==> src/rtl/lsu_mem_ctrl_if.sv <==
// Request, LSU and response signal bundle for lsu_mem_ctrl.
// slave is the controller's view; master is the surrounding pipeline/LSU view.
interface lsu_mem_ctrl_if;
  logic        req_valid_i;
  logic        req_ready_o;
  logic        load_i;
  logic        store_i;
  logic [2:0]  funct3_i;
  logic [31:0] addr_i;
  logic [31:0] wdata_i;
  logic [4:0]  rd_i;
  logic        lsu_read_o;
  logic        lsu_write_o;
  logic [3:0]  lsu_we_o;
  logic [31:0] lsu_addr_o;
  logic [31:0] lsu_data_o;
  logic [31:0] lsu_data_i;
  logic        lsu_valid_i;
  logic        resp_valid_o;
  logic        resp_ready_i;
  logic [31:0] resp_data_o;
  logic [4:0]  resp_rd_o;
  logic        misaligned_o;
  logic        illegal_o;
  logic        bus_err_o;

  modport slave (
    input  req_valid_i, load_i, store_i, funct3_i, addr_i, wdata_i, rd_i,
    input  lsu_data_i, lsu_valid_i, resp_ready_i,
    output req_ready_o, lsu_read_o, lsu_write_o, lsu_we_o, lsu_addr_o, lsu_data_o,
    output resp_valid_o, resp_data_o, resp_rd_o, misaligned_o, illegal_o, bus_err_o
  );

  modport master (
    output req_valid_i, load_i, store_i, funct3_i, addr_i, wdata_i, rd_i,
    output lsu_data_i, lsu_valid_i, resp_ready_i,
    input  req_ready_o, lsu_read_o, lsu_write_o, lsu_we_o, lsu_addr_o, lsu_data_o,
    input  resp_valid_o, resp_data_o, resp_rd_o, misaligned_o, illegal_o, bus_err_o
  );
endinterface

==> src/rtl/lsu_mem_ctrl.sv <==
// RV32I memory-stage controller: validates a load/store, drives the LSU, returns a response.
// Optional LSU_TIMEOUT_EN: abort an ACCESS after TIMEOUT_CYCLES cycles with bus_err_o.
module lsu_mem_ctrl #(
  parameter int unsigned TIMEOUT_CYCLES = 255
) (
  input logic            clk,
  input logic            rstn_i,
  lsu_mem_ctrl_if.slave  bus
);

  localparam logic [1:0] StIdle   = 2'd0;
  localparam logic [1:0] StAccess = 2'd1;
  localparam logic [1:0] StResp   = 2'd2;

  logic [1:0]  state_q, state_d;
  logic        read_q, read_d, write_q, write_d;
  logic [3:0]  we_q, we_d;
  logic [31:0] addr_q, addr_d, data_q, data_d;
  logic [2:0]  funct3_q, funct3_d;
  logic [1:0]  lane_q, lane_d;
  logic [4:0]  rd_q, rd_d;
  logic        resp_valid_q, resp_valid_d;
  logic [31:0] resp_data_q, resp_data_d;
  logic        mis_q, mis_d, ill_q, ill_d;

  logic        accept, is_illegal, is_misaligned;
  logic [3:0]  st_we;
  logic [31:0] st_data, ld_ext;
  logic [7:0]  ld_byte;
  logic [15:0] ld_half;

`ifdef LSU_TIMEOUT_EN
  localparam int unsigned CntRaw = $clog2(TIMEOUT_CYCLES + 1);
  localparam int unsigned CntW   = (CntRaw < 8) ? 8 : ((CntRaw > 32) ? 32 : CntRaw);
  localparam logic [CntW-1:0] CntMax = CntW'(TIMEOUT_CYCLES);
  logic [CntW-1:0] cnt_q, cnt_d;
  logic            bus_err_q, bus_err_d;
`else
  logic unused_timeout_cfg;
  assign unused_timeout_cfg = |TIMEOUT_CYCLES;
`endif

  assign accept = bus.req_valid_i && (state_q == StIdle);

  always_comb begin
    is_illegal = (bus.load_i == bus.store_i) ||
                 (bus.load_i && (bus.funct3_i == 3'd3 || bus.funct3_i[2:1] == 2'b11)) ||
                 (bus.store_i && bus.funct3_i > 3'd2);
    // funct3[1:0]==01 covers both H and HU
    is_misaligned = ((bus.funct3_i[1:0] == 2'b01) && bus.addr_i[0]) ||
                    ((bus.funct3_i == 3'd2) && (bus.addr_i[1:0] != 2'b00));
  end

  always_comb begin
    st_we   = 4'b1111;
    st_data = bus.wdata_i;
    case (bus.funct3_i[1:0])
      2'b00: begin
        st_we   = 4'b0001 << bus.addr_i[1:0];
        st_data = {4{bus.wdata_i[7:0]}};
      end
      2'b01: begin
        st_we   = 4'b0011 << bus.addr_i[1:0];
        st_data = {2{bus.wdata_i[15:0]}};
      end
      default: ;
    endcase
  end

  always_comb begin
    case (lane_q)
      2'd0:    ld_byte = bus.lsu_data_i[7:0];
      2'd1:    ld_byte = bus.lsu_data_i[15:8];
      2'd2:    ld_byte = bus.lsu_data_i[23:16];
      default: ld_byte = bus.lsu_data_i[31:24];
    endcase
    ld_half = lane_q[1] ? bus.lsu_data_i[31:16] : bus.lsu_data_i[15:0];
    case (funct3_q)
      3'd0:    ld_ext = {{24{ld_byte[7]}}, ld_byte};
      3'd1:    ld_ext = {{16{ld_half[15]}}, ld_half};
      3'd4:    ld_ext = {24'd0, ld_byte};
      3'd5:    ld_ext = {16'd0, ld_half};
      default: ld_ext = bus.lsu_data_i;
    endcase
  end

  always_comb begin
    state_d      = state_q;
    read_d       = read_q;
    write_d      = write_q;
    we_d         = we_q;
    addr_d       = addr_q;
    data_d       = data_q;
    funct3_d     = funct3_q;
    lane_d       = lane_q;
    rd_d         = rd_q;
    resp_valid_d = resp_valid_q;
    resp_data_d  = resp_data_q;
    mis_d        = mis_q;
    ill_d        = ill_q;
`ifdef LSU_TIMEOUT_EN
    cnt_d        = cnt_q;
    bus_err_d    = bus_err_q;
`endif
    case (state_q)
      StIdle: begin
        if (accept) begin
          funct3_d = bus.funct3_i;
          lane_d   = bus.addr_i[1:0];
          rd_d     = bus.rd_i;
          if (is_illegal) begin
            ill_d        = 1'b1;
            resp_valid_d = 1'b1;
            state_d      = StResp;
          end else if (is_misaligned) begin
            mis_d        = 1'b1;
            resp_valid_d = 1'b1;
            state_d      = StResp;
          end else begin
            read_d  = bus.load_i;
            write_d = bus.store_i;
            addr_d  = {bus.addr_i[31:2], 2'b00};
            we_d    = bus.store_i ? st_we : 4'b0000;
            data_d  = bus.store_i ? st_data : 32'd0;
            state_d = StAccess;
`ifdef LSU_TIMEOUT_EN
            cnt_d   = '0;
`endif
          end
        end
      end
      StAccess: begin
        if (bus.lsu_valid_i) begin
          read_d       = 1'b0;
          write_d      = 1'b0;
          we_d         = 4'b0000;
          resp_data_d  = read_q ? ld_ext : 32'd0;
          resp_valid_d = 1'b1;
          state_d      = StResp;
        end
`ifdef LSU_TIMEOUT_EN
        else begin
          cnt_d = cnt_q + 1'b1;
          if (cnt_d == CntMax) begin
            read_d       = 1'b0;
            write_d      = 1'b0;
            we_d         = 4'b0000;
            bus_err_d    = 1'b1;
            resp_data_d  = 32'd0;
            resp_valid_d = 1'b1;
            state_d      = StResp;
          end
        end
`endif
      end
      StResp: begin
        if (bus.resp_ready_i) begin
          resp_valid_d = 1'b0;
          resp_data_d  = 32'd0;
          mis_d        = 1'b0;
          ill_d        = 1'b0;
`ifdef LSU_TIMEOUT_EN
          bus_err_d    = 1'b0;
`endif
          state_d      = StIdle;
        end
      end
      default: state_d = StIdle;
    endcase
  end

  always_ff @(posedge clk or negedge rstn_i) begin
    if (!rstn_i) begin
      state_q      <= StIdle;
      read_q       <= 1'b0;
      write_q      <= 1'b0;
      we_q         <= 4'b0000;
      addr_q       <= 32'd0;
      data_q       <= 32'd0;
      funct3_q     <= 3'd0;
      lane_q       <= 2'd0;
      rd_q         <= 5'd0;
      resp_valid_q <= 1'b0;
      resp_data_q  <= 32'd0;
      mis_q        <= 1'b0;
      ill_q        <= 1'b0;
    end else begin
      state_q      <= state_d;
      read_q       <= read_d;
      write_q      <= write_d;
      we_q         <= we_d;
      addr_q       <= addr_d;
      data_q       <= data_d;
      funct3_q     <= funct3_d;
      lane_q       <= lane_d;
      rd_q         <= rd_d;
      resp_valid_q <= resp_valid_d;
      resp_data_q  <= resp_data_d;
      mis_q        <= mis_d;
      ill_q        <= ill_d;
    end
  end

`ifdef LSU_TIMEOUT_EN
  always_ff @(posedge clk or negedge rstn_i) begin
    if (!rstn_i) begin
      cnt_q     <= '0;
      bus_err_q <= 1'b0;
    end else begin
      cnt_q     <= cnt_d;
      bus_err_q <= bus_err_d;
    end
  end
  assign bus.bus_err_o = bus_err_q;
`else
  assign bus.bus_err_o = 1'b0;
`endif

  assign bus.req_ready_o  = (state_q == StIdle);
  assign bus.lsu_read_o   = read_q;
  assign bus.lsu_write_o  = write_q;
  assign bus.lsu_we_o     = we_q;
  assign bus.lsu_addr_o   = addr_q;
  assign bus.lsu_data_o   = data_q;
  assign bus.resp_valid_o = resp_valid_q;
  assign bus.resp_data_o  = resp_data_q;
  assign bus.resp_rd_o    = rd_q;
  assign bus.misaligned_o = mis_q;
  assign bus.illegal_o    = ill_q;

endmodule
==> src/flat_wrapper.sv <==
// flat-port wrapper written by rule: the top's interface ports become plain ports
module lsu_mem_ctrl_flat 
#(
  parameter int unsigned TIMEOUT_CYCLES = 255
)
  (clk, rstn_i, bus_req_valid_i, bus_load_i, bus_store_i, bus_funct3_i, bus_addr_i, bus_wdata_i, bus_rd_i, bus_lsu_data_i, bus_lsu_valid_i, bus_resp_ready_i, bus_req_ready_o, bus_lsu_read_o, bus_lsu_write_o, bus_lsu_we_o, bus_lsu_addr_o, bus_lsu_data_o, bus_resp_valid_o, bus_resp_data_o, bus_resp_rd_o, bus_misaligned_o, bus_illegal_o, bus_bus_err_o);
  lsu_mem_ctrl_if bus_i ();
  input logic clk;
  input logic rstn_i;
  input wire logic [$bits(bus_i.req_valid_i)-1:0] bus_req_valid_i;
  input wire logic [$bits(bus_i.load_i)-1:0] bus_load_i;
  input wire logic [$bits(bus_i.store_i)-1:0] bus_store_i;
  input wire logic [$bits(bus_i.funct3_i)-1:0] bus_funct3_i;
  input wire logic [$bits(bus_i.addr_i)-1:0] bus_addr_i;
  input wire logic [$bits(bus_i.wdata_i)-1:0] bus_wdata_i;
  input wire logic [$bits(bus_i.rd_i)-1:0] bus_rd_i;
  input wire logic [$bits(bus_i.lsu_data_i)-1:0] bus_lsu_data_i;
  input wire logic [$bits(bus_i.lsu_valid_i)-1:0] bus_lsu_valid_i;
  input wire logic [$bits(bus_i.resp_ready_i)-1:0] bus_resp_ready_i;
  output wire logic [$bits(bus_i.req_ready_o)-1:0] bus_req_ready_o;
  output wire logic [$bits(bus_i.lsu_read_o)-1:0] bus_lsu_read_o;
  output wire logic [$bits(bus_i.lsu_write_o)-1:0] bus_lsu_write_o;
  output wire logic [$bits(bus_i.lsu_we_o)-1:0] bus_lsu_we_o;
  output wire logic [$bits(bus_i.lsu_addr_o)-1:0] bus_lsu_addr_o;
  output wire logic [$bits(bus_i.lsu_data_o)-1:0] bus_lsu_data_o;
  output wire logic [$bits(bus_i.resp_valid_o)-1:0] bus_resp_valid_o;
  output wire logic [$bits(bus_i.resp_data_o)-1:0] bus_resp_data_o;
  output wire logic [$bits(bus_i.resp_rd_o)-1:0] bus_resp_rd_o;
  output wire logic [$bits(bus_i.misaligned_o)-1:0] bus_misaligned_o;
  output wire logic [$bits(bus_i.illegal_o)-1:0] bus_illegal_o;
  output wire logic [$bits(bus_i.bus_err_o)-1:0] bus_bus_err_o;
  assign bus_i.req_valid_i = bus_req_valid_i;
  assign bus_i.load_i = bus_load_i;
  assign bus_i.store_i = bus_store_i;
  assign bus_i.funct3_i = bus_funct3_i;
  assign bus_i.addr_i = bus_addr_i;
  assign bus_i.wdata_i = bus_wdata_i;
  assign bus_i.rd_i = bus_rd_i;
  assign bus_i.lsu_data_i = bus_lsu_data_i;
  assign bus_i.lsu_valid_i = bus_lsu_valid_i;
  assign bus_i.resp_ready_i = bus_resp_ready_i;
  assign bus_req_ready_o = bus_i.req_ready_o;
  assign bus_lsu_read_o = bus_i.lsu_read_o;
  assign bus_lsu_write_o = bus_i.lsu_write_o;
  assign bus_lsu_we_o = bus_i.lsu_we_o;
  assign bus_lsu_addr_o = bus_i.lsu_addr_o;
  assign bus_lsu_data_o = bus_i.lsu_data_o;
  assign bus_resp_valid_o = bus_i.resp_valid_o;
  assign bus_resp_data_o = bus_i.resp_data_o;
  assign bus_resp_rd_o = bus_i.resp_rd_o;
  assign bus_misaligned_o = bus_i.misaligned_o;
  assign bus_illegal_o = bus_i.illegal_o;
  assign bus_bus_err_o = bus_i.bus_err_o;
  lsu_mem_ctrl #(.TIMEOUT_CYCLES(TIMEOUT_CYCLES)) u_core (.clk(clk), .rstn_i(rstn_i), .bus(bus_i));
endmodule
==> config.mk <==
export PLATFORM = asap7
export DESIGN_NAME = lsu_mem_ctrl_flat
export DESIGN_NICKNAME = d
export VERILOG_FILES = /design/src/rtl/lsu_mem_ctrl_if.sv /design/src/rtl/lsu_mem_ctrl.sv /design/src/flat_wrapper.sv
export SDC_FILE = /design/constraint.sdc
export NUM_CORES = 1
export LEC_CHECK = 0
export ABC_AREA = 1
export BUFFER_PORTS_ARGS = -buffer_cell BUFx4_ASAP7_75t_R
export CAP_MARGIN = 30
export CORE_MARGIN = 2
export CORE_UTILIZATION = 55
export CORNER = WC
export CTS_CLUSTER_DIAMETER = 5
export DETAILED_ROUTE_END_ITERATION = 8
export HOLD_SLACK_MARGIN = 3.0
export PLACE_DENSITY = 0.84
export SYNTH_ARGS = -nofsm -noshare
export SYNTH_HDL_FRONTEND = slang
export SYNTH_SLANG_ARGS = --single-unit
==> constraint.sdc <==
# times in ps, capacitances in fF
create_clock -name clk -period 523 [get_ports clk]
set_input_delay 26.15 -clock clk [delete_from_list [all_inputs] [get_ports clk]]
set_output_delay 26.15 -clock clk [all_outputs]
set_load 10 [all_outputs]
==> metrics.log, run 1 <==
[metrics] clock latency of the later-clocked register in the worst-skew pair: 121 ps
[metrics] antenna diode count: 0
[metrics] min cycle time layout: 487.0 ps
[metrics] type of the worst setup path: reg -> reg
[metrics] area of the core: 191.8 um2
[metrics] crit start category: flop
[metrics] Crit path buffers/inverters: 3
[metrics] Setup WS post-layout: 36.00 ps
[metrics] Cells after Synth: 839
[metrics] RSZ-0062 raised after global routing: false
[metrics] sum of M4 wire segment lengths after detailed routing: 503 um
[metrics] first drt pass iteration count: 4
[metrics] Worst Hold Class: in -> reg
[metrics] DIE WIDTH: 18.03 um
[metrics] number of H-tree levels: 4
[metrics] Avg Cell Area, Syn: 0.1291 um2
[metrics] maximum number of pins on one net before global-route repair: 73
[metrics] starting utilization of the core area: 56.46%
[metrics] GP Congestion: 0.5680
[metrics] post-synth design cell area: ~110 um2
[metrics] yosys warns: 1
[metrics] Starting DRT DRC Count: between 100 and 150
[metrics] post-layout utilization of the core: between 80% and 90%
[metrics] Final setup viols: 0
[metrics] TritonCTS clock tree: built
[metrics] Peak VDD IR: 0.003303 V
[metrics] kind of capture point of the worst setup path: flop
[metrics] Area contributors post-synth: DFFASRHQNx1_ASAP7_75t_R, OAI21x1_ASAP7_75t_R, INVx1_ASAP7_75t_R
[metrics] M3 WL post-DR: 1665 um
[metrics] total power after layout: approximately 1300 uW
[metrics] count of unresolved DRC violations after routing: 0
[metrics] worst slew slack as a fraction of its limit: 27.53%
[metrics] total die area: 325.2 um2
[metrics] arrival time of data at the critical path endpoint: around 600 ps
[metrics] leading cell type by number of instances after synthesis: OAI21x1_ASAP7_75t_R
[metrics] average wire length per cell after detail routing: 2.118 um
[metrics] async set or reset register ratio after synthesis: 100.0%
[metrics] number of top-level pins: 223
[metrics] number of nets in the finished design: 1,535
[metrics] Die Span Y: 18.03 um
[metrics] Cell Chain, Critical Path: INVx2 > AND3x1 > BUFx3 > NOR2x1 > INVx1 > OAI21x1 > OAI21x1 > NAND2x1
[metrics] Root Driver: BUFx4_ASAP7_75t_R
[metrics] required time of the critical path: 632 ps
[metrics] gr ovfl total: 0
[metrics] top cell type's share of synthesized area: approximately two fifths
[metrics] max frequency: between 2 and 2.5 GHz
[metrics] status: complete, no violations
[metrics] Detail Route Antenna Nets: 0
[metrics] wire length the detailed router placed on M2: 953 um
[metrics] Worst Path Max Fanout: 30
[metrics] WL final: 3257 um
[metrics] Period Utilization, post-route: 93.12%
[metrics] number of buffers added by the clock tree synthesis step: 17
[metrics] power per cell area: a little over 8000 nW/um2
[metrics] maximum number of buffers from clock root to sink: 2
[metrics] number of rows in the core area: 51
[metrics] Post-Place Worst Slack: 8.570 ps
[metrics] Static Leak: between 1.5 and 2 uW
[metrics] post-synthesis sequential element count: 115
[metrics] max capacitance violation total: 0
[metrics] total number of clock tree sinks: 115
[metrics] total via count after detailed routing: 10,070
[metrics] Top delay family on crit path: buffers and inverters
[metrics] critical path's most frequent cell: OAI21x1_ASAP7_75t_R
[metrics] Hold Slack: ~6.2 ps
[metrics] leading register cell type out of synthesis: DFFASRHQNx1_ASAP7_75t_R
[metrics] library cell occupying the most area in the post-synthesis netlist: DFFASRHQNx1_ASAP7_75t_R
[metrics] Detail Placement HPWL: between 2000 and 2500 um
[metrics] via count of the first global-routing pass: 9,504
[metrics] Slew @ Worst Pin: around 230 ps
[metrics] number of distinct library cell variants in the gate-level netlist after synthesis: 32
[metrics] register area share after synthesis: 40.25%
[metrics] max-slew violation count: 0
[metrics] stage delay of the slowest cell on the critical path: roughly 120 ps
[metrics] first-pass GRT wire length: between 5000 and 6000 um
[metrics] GRT Total Usage: 12.20%
[metrics] fraction of final layout cells sized beyond drive strength 1: 40.67%
[metrics] PortBufs: 219
[metrics] area grow syn2layout: 48.28%
[metrics] Commonest cells post-synth: OAI21x1_ASAP7_75t_R, INVx1_ASAP7_75t_R, DFFASRHQNx1_ASAP7_75t_R
[metrics] clock skew: roughly 7 ps
[metrics] number of endpoints with negative hold slack in the final report: 0
[metrics] clock slew seen by the registers of the worst setup and hold paths: 21 ps
[metrics] FF-to-FF setup slack: 36 ps
[metrics] routed via count divided by cell count: 6.548
[metrics] summed negative setup slack over all endpoints: 0 ps
[metrics] cell with the biggest individual delay on the critical path: DFFASRHQNx1_ASAP7_75t_R
flip-flops by register name, summed over array words and instances (netlist names):
name,flops
u_core.state_q,2
u_core.bus.lsu_write_o,1
u_core.bus.resp_valid_o,1
u_core.bus.lsu_we_o,4
u_core.lane_q,2
u_core.funct3_q,3
u_core.bus.resp_rd_o,5
u_core.bus.lsu_data_o,32
u_core.bus.lsu_read_o,1
u_core.bus.misaligned_o,1
u_core.bus.lsu_addr_o,30
u_core.bus.illegal_o,1
u_core.bus.resp_data_o,32
cell usage in the layout, fill, tap and decap left out:
master / instances
INVx4_ASAP7_75t_R: 6
BUFx10_ASAP7_75t_R: 20
AO32x1_ASAP7_75t_R: 1
AO21x1_ASAP7_75t_R: 36
OR3x1_ASAP7_75t_R: 34
NOR3x1_ASAP7_75t_R: 1
INVx1_ASAP7_75t_R: 177
AOI21x1_ASAP7_75t_R: 44
XNOR2x2_ASAP7_75t_R: 1
AND2x2_ASAP7_75t_R: 22
NAND2x2_ASAP7_75t_R: 2
OAI22x1_ASAP7_75t_R: 3
BUFx6f_ASAP7_75t_R: 5
NAND3x1_ASAP7_75t_R: 8
BUFx2_ASAP7_75t_R: 272
NOR2x1_ASAP7_75t_R: 51
OA211x2_ASAP7_75t_R: 1
AO22x1_ASAP7_75t_R: 5
AOI22x1_ASAP7_75t_R: 3
XOR2x2_ASAP7_75t_R: 1
BUFx8_ASAP7_75t_R: 5
BUFx3_ASAP7_75t_R: 5
DFFASRHQNx1_ASAP7_75t_R: 115
TIEHIx1_ASAP7_75t_R: 115
NAND3x2_ASAP7_75t_R: 2
BUFx5_ASAP7_75t_R: 5
OR2x2_ASAP7_75t_R: 1
AND3x1_ASAP7_75t_R: 3
TIELOx1_ASAP7_75t_R: 3
INVx2_ASAP7_75t_R: 5
OA21x2_ASAP7_75t_R: 10
OAI21x1_ASAP7_75t_R: 197
NAND2x1_ASAP7_75t_R: 56
BUFx4_ASAP7_75t_R: 219
INVx3_ASAP7_75t_R: 2
cell type report:
class,count,area [um2]
Tie cell,118,5.161
Timing Repair Buffer,505,43.93
Multi-Input combinational cell,482,51.29
Fill cell,791,31.23
Inverter,185,8.281
Tap cell,102,2.974
Sequential cell,115,43.59
Clock inverter,5,0.4228
Clock buffer,26,4.957
layer usage:
layer,up-vias,global-route usage (%),part of all wire [%]
M6,0,0,0
M7,-,0,0
M2,5335,24.59,29
M5,0,3.055,4.1
M1,3697,-,-
M4,154,6.034,15
M3,885,25.78,51
worst reg2reg max path: stages, from the launching register on:
cell	delay (ps)
DFFASRHQNx1_ASAP7_75t_R	123
INVx2_ASAP7_75t_R	43
AND3x1_ASAP7_75t_R	50
BUFx3_ASAP7_75t_R	70
NOR2x1_ASAP7_75t_R	46
INVx1_ASAP7_75t_R	39
OAI21x1_ASAP7_75t_R	51
OAI21x1_ASAP7_75t_R	34
NAND2x1_ASAP7_75t_R	19
logic make-up (layout without fill, tap and decap cells):
kind of cell / count (synthesis) / after routing / share of synthesized area [%]
flops: 115 / 115 / 40.25
compound gates: 300 / 300 / 31.43
other cells: 2 / 118 / 0.08076
xor+xnor: 2 / 2 / 0.2961
buf+inv: 240 / 721 / 12.32
simple gates: 180 / 180 / 15.63
power breakdown:
part	internal (uW)	switching, uW	total [uW]
Sequential	261	31.9	293
Clock	155	85.9	241
Combinational	260	532	793
path summary, 6_finish.rpt:
kind,start,endpoint,depth (start not counted)
max reg2reg,u_core.state_q[0]$_DFFE_PN0P_,u_core.bus.lsu_we_o[2]$_DFFE_PN0P_,8
max,u_core.state_q[0]$_DFFE_PN0P_,u_core.bus.lsu_we_o[2]$_DFFE_PN0P_,8
min reg2reg,u_core.bus.resp_valid_o$_DFFE_PN0P_,u_core.bus.resp_valid_o$_DFFE_PN0P_,1
max in group asynchronous,rstn_i,u_core.bus.lsu_data_o[29]$_DFFE_PN0P_,5
min in group asynchronous,rstn_i,u_core.bus.lsu_data_o[10]$_DFFE_PN0P_,5
min,bus_funct3_i[2],u_core.funct3_q[2]$_DFFE_PN0P_,4
metrics by stage:
| stage | instances | area [um2] |
|---|---|---|
| detailed placement | 1248 | 136.2 |
| CTS | 1532 | 160.1 |
| global route | 1538 | 160.6 |
| global placement | 1248 | 136.2 |
| floorplan | 955 | 113.4 |
| finish | 1538 | 160.6 |
timing repair:
action | in CTS | in global routing
hold endpoints to repair | 181 | 5
setup buffers | 0 | 1
endpoints found under the setup margin | 0 | 6
hold buffers | 253 | 5
Power figures use the tool's default switching activity.
==> inputs of run 2 (changes only) <==
- ABC_AREA: 1 -> unset
- CORE_UTILIZATION: 55 -> 54
==> run 2 against run 1 <==
- maximum frequency up 7.0%
- critical path depth down 2
- synthesized cell count decreased by 9.3%
- count of clock-buffer cells in the layout fell by 1
- via count fell by 10%
- combinational power grew 26%
- critical path type unchanged
- largest power group unchanged
==> metrics.log, run 2 <==
[metrics] status: complete, no violations
[metrics] Final setup viols: 0
[metrics] first-pass GRT wire length: 4350 um
[metrics] Worst Hold Class: in -> reg
[metrics] area grow syn2layout: 42.40%
[metrics] clock slew seen by the registers of the worst setup and hold paths: ~20 ps
[metrics] Die Span Y: approximately 18 um
[metrics] starting utilization of the core area: 55.84%
[metrics] GP Congestion: between 0.5 and 0.6
[metrics] WL final: 2907 um
[metrics] routed via count divided by cell count: approximately 6.8
[metrics] total number of clock tree sinks: between 100 and 150
[metrics] number of rows in the core area: 49
[metrics] via count of the first global-routing pass: 8,154
[metrics] required time of the critical path: 607 ps
[metrics] power per cell area: 11,410 nW/um2
[metrics] Register Area: 43.59 um2
[metrics] number of setup buffers added after CTS: 0
[metrics] max frequency: 2.197 GHz
[metrics] number of buffers added to fix hold violations after cts: about 140
[metrics] count of unresolved DRC violations after routing: 0
[metrics] max-slew violation count: 0
[metrics] FF-to-FF setup slack: around 68 ps
[metrics] kind of capture point of the worst setup path: flop
[metrics] number of nets in the finished design: 1,330
[metrics] Cells after Synth: 761
[metrics] filler cell count in the final layout: 847
[metrics] number of buffers added by the clock tree synthesis step: 17
[metrics] average wire length per cell after detail routing: 2.187 um
[metrics] arrival time of data at the critical path endpoint: 539 ps
[metrics] number of top-level pins: 223
[metrics] async set or reset register ratio after synthesis: 100.0%
[metrics] Cell Chain, Critical Path: AND2x2 > OA211x2 > OR4x1 > BUFx2 > OAI21x1 > AO32x1
[metrics] Starting DRT DRC Count: between 200 and 250
[metrics] max capacitance violation total: 0
[metrics] TritonCTS clock tree: built
[metrics] number of H-tree levels: 4
[metrics] leading register cell type out of synthesis: DFFASRHQNx1_ASAP7_75t_R
[metrics] Commonest cells post-synth: INVx1_ASAP7_75t_R, DFFASRHQNx1_ASAP7_75t_R, OA21x2_ASAP7_75t_R
[metrics] stage delay of the slowest cell on the critical path: 126 ps
[metrics] min cycle time layout: 455.2 ps
[metrics] Static Leak: 1.614 uW
[metrics] Peak VDD IR: 0.003661 V
[metrics] maximum number of pins on one net before global-route repair: 74
[metrics] RSZ-0062 raised after global routing: false
[metrics] top cell type's share of synthesized area: between 40% and 50%
[metrics] DIE WIDTH: 17.62 um
[metrics] Detail Route Antenna Nets: 0
[metrics] post-layout utilization of the core: 79.52%
[metrics] Root Driver: BUFx4_ASAP7_75t_R
[metrics] type of the worst setup path: reg -> reg
[metrics] number of distinct library cell variants in the gate-level netlist after synthesis: 36
[metrics] post-synth design cell area: 100.1 um2
[metrics] Top delay family on crit path: flip-flops
[metrics] total die area: around 310 um2
[metrics] Slew @ Worst Pin: roughly 190 ps
[metrics] summed negative setup slack over all endpoints: 0 ps
[metrics] yosys warns: 1
[metrics] worst slew slack as a fraction of its limit: 40.66%
[metrics] crit start category: flop
[metrics] Crit path buffers/inverters: 1
[metrics] Area contributors post-synth: DFFASRHQNx1_ASAP7_75t_R, OA21x2_ASAP7_75t_R, INVx1_ASAP7_75t_R
[metrics] Worst Path Max Fanout: 9
[metrics] clock skew: 7.848 ps
[metrics] most common cell after layout, fill and taps aside: BUFx4_ASAP7_75t_R
[metrics] area used by multi-input combinational logic: 42.95 um2
[metrics] clock latency of the later-clocked register in the worst-skew pair: between 100 and 150 ps
[metrics] post-synthesis sequential element count: 115
[metrics] gr ovfl total: 0
[metrics] area of the core: 179.3 um2
[metrics] Period Utilization, post-route: 87.04%
[metrics] cell with the biggest individual delay on the critical path: DFFASRHQNx1_ASAP7_75t_R
[metrics] most frequent cells in the layout: BUFx4_ASAP7_75t_R, BUFx2_ASAP7_75t_R, INVx1_ASAP7_75t_R
[metrics] Avg Cell Area, Syn: 0.1316 um2
[metrics] register area share after synthesis: about 44%
[metrics] fraction of final layout cells sized beyond drive strength 1: approximately half
[metrics] antenna diode count: 0
[metrics] leading cell type by number of instances after synthesis: INVx1_ASAP7_75t_R
[metrics] GRT Total Usage: 11.04%
[metrics] first drt pass iteration count: 4
[metrics] number of endpoints with negative hold slack in the final report: 0
[metrics] Detail Placement HPWL: ~2000 um
[metrics] library cell occupying the most area in the post-synthesis netlist: DFFASRHQNx1_ASAP7_75t_R
[metrics] PortBufs: 219
[metrics] total via count after detailed routing: 9,055
[metrics] maximum number of buffers from clock root to sink: 2
## run 2: changes by cell type after synthesis, sizes merged, moves of 33 or more
cell	delta
OAI21	-152
OA21	+60
NOR2	-47
INV	-38
NAND2	-36
AND2	+33
## run 2: where the power goes
part | total [uW] | switching [uW] | internal, uW
registers | 390 | 43.6 | 346
logic | 1000 | 640 | 362
clock network | 234 | 84.3 | 149
total | 1630 | 768 | 858
## run 2: path summary, 6_finish.rpt
| kind | end | depth (start not counted) | startpoint |
|---|---|---|---|
| max in group asynchronous | u_core.bus.resp_data_o[11]$_DFFE_PN0P_ | 5 | rstn_i |
| max reg2reg | u_core.bus.resp_data_o[20]$_DFFE_PN0P_ | 6 | u_core.lane_q[0]$_DFFE_PN0P_ |
| min reg2reg | u_core.bus.lsu_data_o[10]$_DFFE_PN0P_ | 1 | u_core.bus.lsu_data_o[10]$_DFFE_PN0P_ |
| max | u_core.bus.resp_data_o[20]$_DFFE_PN0P_ | 6 | u_core.lane_q[0]$_DFFE_PN0P_ |
| min in group asynchronous | u_core.bus.lsu_we_o[1]$_DFFE_PN0P_ | 5 | rstn_i |
| min | u_core.bus.resp_data_o[2]$_DFFE_PN0P_ | 5 | bus_lsu_data_i[2] |
## run 2: final cells by class
type,count,share of cell area [%]
clock inverters,6,0.3374
repair buffers,403,25.46
inverters,147,4.550
well taps,98,2.004
tie cells,118,3.620
flip-flops and latches,115,30.57
clock buffers,25,3.333
multi-input cells,417,30.12
## run 2: kinds of logic (layout without fill, tap and decap cells)
kind of cell	after synthesis	in the layout	share of synthesized area, %
compound gates	236	236	26.49
buf+inv	227	581	13.50
flops	115	115	43.54
other cells	2	118	0.08736
simple gates	181	181	16.39
## run 2: layer usage
metal	global-route usage [%]	wire length (um)
M2	22.83	893
M3	22.24	1418
M4	4.746	416
M5	4.255	177
M6	0	0
M7	0	0
## run 2: worst min-delay path, cell delays in order
cell                 delay, ps
BUFx2_ASAP7_75t_R           23
BUFx4_ASAP7_75t_R           37
INVx1_ASAP7_75t_R           12
AO221x1_ASAP7_75t_R         38
OAI21x1_ASAP7_75t_R         12
## run 2: stage by stage
stage	cells	area (um2)	total power [uW]	hold slack, ps	setup WS (ps)
finish	1329	142.6	1627	6.700	67.81
global route	1329	142.6	1673	3.109	58.44
CTS	1310	141.2	1626	3.006	70.25
detailed placement	1140	125.7	1377	75.61	75.00
global placement	1140	125.7	1370	76.31	81.20
floorplan	877	105.2	1167	-2.098	73.09
==> inputs of run 3 (changes only) <==
- RECOVER_POWER: unset -> 50
==> run 3 against run 2 <==
- the flow now finishes with violations (slew limit)
- sequential share of layout area grew 0.31 points
- flip-flop and latch count is the same
- highest routed layer unchanged
- hold slack is essentially flat
- critical endpoint is now u_core.bus.resp_data_o[18]$_DFFE_PN0P_
- via count shrank 0.35%
- wire length is essentially flat
==> metrics.log, run 3 (synthesis gave the netlist of run 2 again) <==
[metrics] number of endpoints with negative hold slack in the final report: 0
[metrics] Starting DRT DRC Count: ~230
[metrics] Peak VDD IR: 0.003643 V
[metrics] clock skew: 7.625 ps
[metrics] first drt pass iteration count: 4
[metrics] clock latency of the later-clocked register in the worst-skew pair: 120 ps
[metrics] worst slew slack as a fraction of its limit: -63.29%
[metrics] RSZ-0062 raised after global routing: false
[metrics] total number of clock tree sinks: 115
[metrics] min cycle time layout: 465.3 ps
[metrics] number of nets in the finished design: 1,330
[metrics] status: complete, but fails checks
[metrics] Period Utilization, post-route: between 80% and 90%
[metrics] Die Span Y: 17.62 um
[metrics] Detail Placement HPWL: 2041 um
[metrics] crit start category: flop
[metrics] most frequent cells in the layout: BUFx2_ASAP7_75t_R, BUFx4_ASAP7_75t_R, INVx1_ASAP7_75t_R
[metrics] Slew @ Worst Pin: 522.5 ps
[metrics] WL final: 2908 um
[metrics] number of H-tree levels: 4
[metrics] via count of the first global-routing pass: roughly 8,200
[metrics] area of the core: 179.3 um2
[metrics] Critical Path Sink: u_core.bus.resp_data_o[18]$_DFFE_PN0P_
[metrics] Final setup viols: 0
[metrics] Setup WS post-layout: about 58 ps
[metrics] Post-Place Worst Slack: around 75 ps
[metrics] average wire length per cell after detail routing: 2.188 um
[metrics] max capacitance violation total: 0
[metrics] power per cell area: 11,350 nW/um2
[metrics] Detail Route Antenna Nets: 0
[metrics] TritonCTS clock tree: built
[metrics] Static Leak: between 1.5 and 2 uW
[metrics] number of top-level pins: about 220
[metrics] routed via count divided by cell count: 6.789
[metrics] first-pass GRT wire length: 4350 um
[metrics] Worst Hold Class: in -> reg
[metrics] max frequency: ~2.1 GHz
[metrics] type of the worst setup path: reg -> reg
[metrics] max-slew violation count: 74
[metrics] antenna diode count: 0
[metrics] violated checks: slew limit
[metrics] number of rows in the core area: 49
[metrics] Worst Reg-to-Reg Cells: 7
[metrics] Root Driver: BUFx4_ASAP7_75t_R
[metrics] kind of capture point of the worst setup path: flop
[metrics] arrival time of data at the critical path endpoint: 551 ps
[metrics] total via count after detailed routing: ~9,000
[metrics] Reg2Reg Launch Point: u_core.funct3_q[0]$_DFFE_PN0P_
[metrics] most common cell after layout, fill and taps aside: BUFx2_ASAP7_75t_R
[metrics] required time of the critical path: roughly 600 ps
[metrics] number of buffers added to fix hold violations after cts: ~140
[metrics] total die area: roughly 310 um2
[metrics] area grow syn2layout: 40.96%
[metrics] count of unresolved DRC violations after routing: 0
[metrics] worst reg2reg endpoint: u_core.bus.resp_data_o[18]$_DFFE_PN0P_
[metrics] maximum number of buffers from clock root to sink: 2
[metrics] fraction of final layout cells sized beyond drive strength 1: 48.90%
[metrics] number of buffers added by the clock tree synthesis step: 17
[metrics] starting utilization of the core area: 55.84%
[metrics] GP Congestion: 0.5918
[metrics] maximum number of pins on one net before global-route repair: 74
[metrics] gr ovfl total: 0
[metrics] clock slew seen by the registers of the worst setup and hold paths: between 20 and 25 ps
[metrics] FF-to-FF setup slack: 58 ps
[metrics] number of setup buffers added after CTS: 0
[metrics] Worst Path Max Fanout: 14
[metrics] startpoint of the most critical setup path: u_core.funct3_q[0]$_DFFE_PN0P_
[metrics] GRT Total Usage: 11.04%
[metrics] DIE WIDTH: 17.62 um
[metrics] summed negative setup slack over all endpoints: 0 ps
[metrics] PortBufs: 219
run 3: cell types whose count changed in the layout (fill, tap and decap cells not counted):
cell,previous run,this run
BUFx3_ASAP7_75t_R,3,1
BUFx2_ASAP7_75t_R,175,222
BUFx5_ASAP7_75t_R,3,1
BUFx4_ASAP7_75t_R,219,177
BUFx8_ASAP7_75t_R,5,4
run 3: power by group:
part,switching [uW],internal [uW]
logic,640,338
registers,43.6,347
clock network,84.0,149
run 3: through the flow:
step	power (uW)	util, %	hold WS, ps	cells	cell area (um2)
6_report	1603	78.71	6.691	1329	141.1
5_1_grt	1648	78.71	3.109	1329	141.1
4_1_cts	1626	78.75	3.006	1310	141.2
3_5_place_dp	1377	70.12	75.61	1140	125.7
3_3_place_gp	1370	70.12	76.31	1140	125.7
2_1_floorplan	1167	-	-2.098	877	105.2
run 3: routing by layer:
metal  wire length, um  share of wire (%)  global-route usage, %  vias up
M7                   0                  0                      0        -
M6                   0                  0                      0        0
M5                 174                6.0                  4.255        0
M4                 429                 15                  4.746      155
M3                1419                 49                  22.24      811
M2                 884                 30                  22.83     4734
M1                   -                  -                      -     3323
run 3: worst min-delay path by stage:
stage | to | slack (ps) | cells after the start | startpoint
2_1_floorplan | u_core.bus.illegal_o$_DFFE_PN0P_ | -2 | 0 | rstn_i
3_3_place_gp | u_core.bus.lsu_data_o[21]$_DFFE_PN0P_ | 76 | 1 | rstn_i
3_5_place_dp | u_core.bus.lsu_data_o[17]$_DFFE_PN0P_ | 76 | 1 | rstn_i
4_1_cts | u_core.bus.lsu_addr_o[26]$_DFFE_PN0P_ | 3 | 4 | bus_addr_i[26]
5_1_grt | u_core.bus.resp_data_o[10]$_DFFE_PN0P_ | 3 | 4 | bus_lsu_data_i[10]
6_report | u_core.bus.resp_data_o[2]$_DFFE_PN0P_ | 7 | 5 | bus_lsu_data_i[2]
run 3: final cells by class:
class                           count  area, um2
Inverter                          147      6.488
Timing Repair Buffer              403      34.86
Clock buffer                       25      4.753
Fill cell                         885      38.17
Sequential cell                   115      43.59
Tap cell                           98      2.858
Clock inverter                      6     0.4811
Multi-Input combinational cell    417      42.95
Tie cell                          118      5.161
run 3: worst max-delay path, stage by stage (launching register included):
cell and delay [ps]:
DFFASRHQNx1_ASAP7_75t_R 86, BUFx2_ASAP7_75t_R 73, NAND2x1_ASAP7_75t_R 23, OA211x2_ASAP7_75t_R 56
OR4x1_ASAP7_75t_R 64, BUFx2_ASAP7_75t_R 63, OAI21x1_ASAP7_75t_R 20, AO32x1_ASAP7_75t_R 40
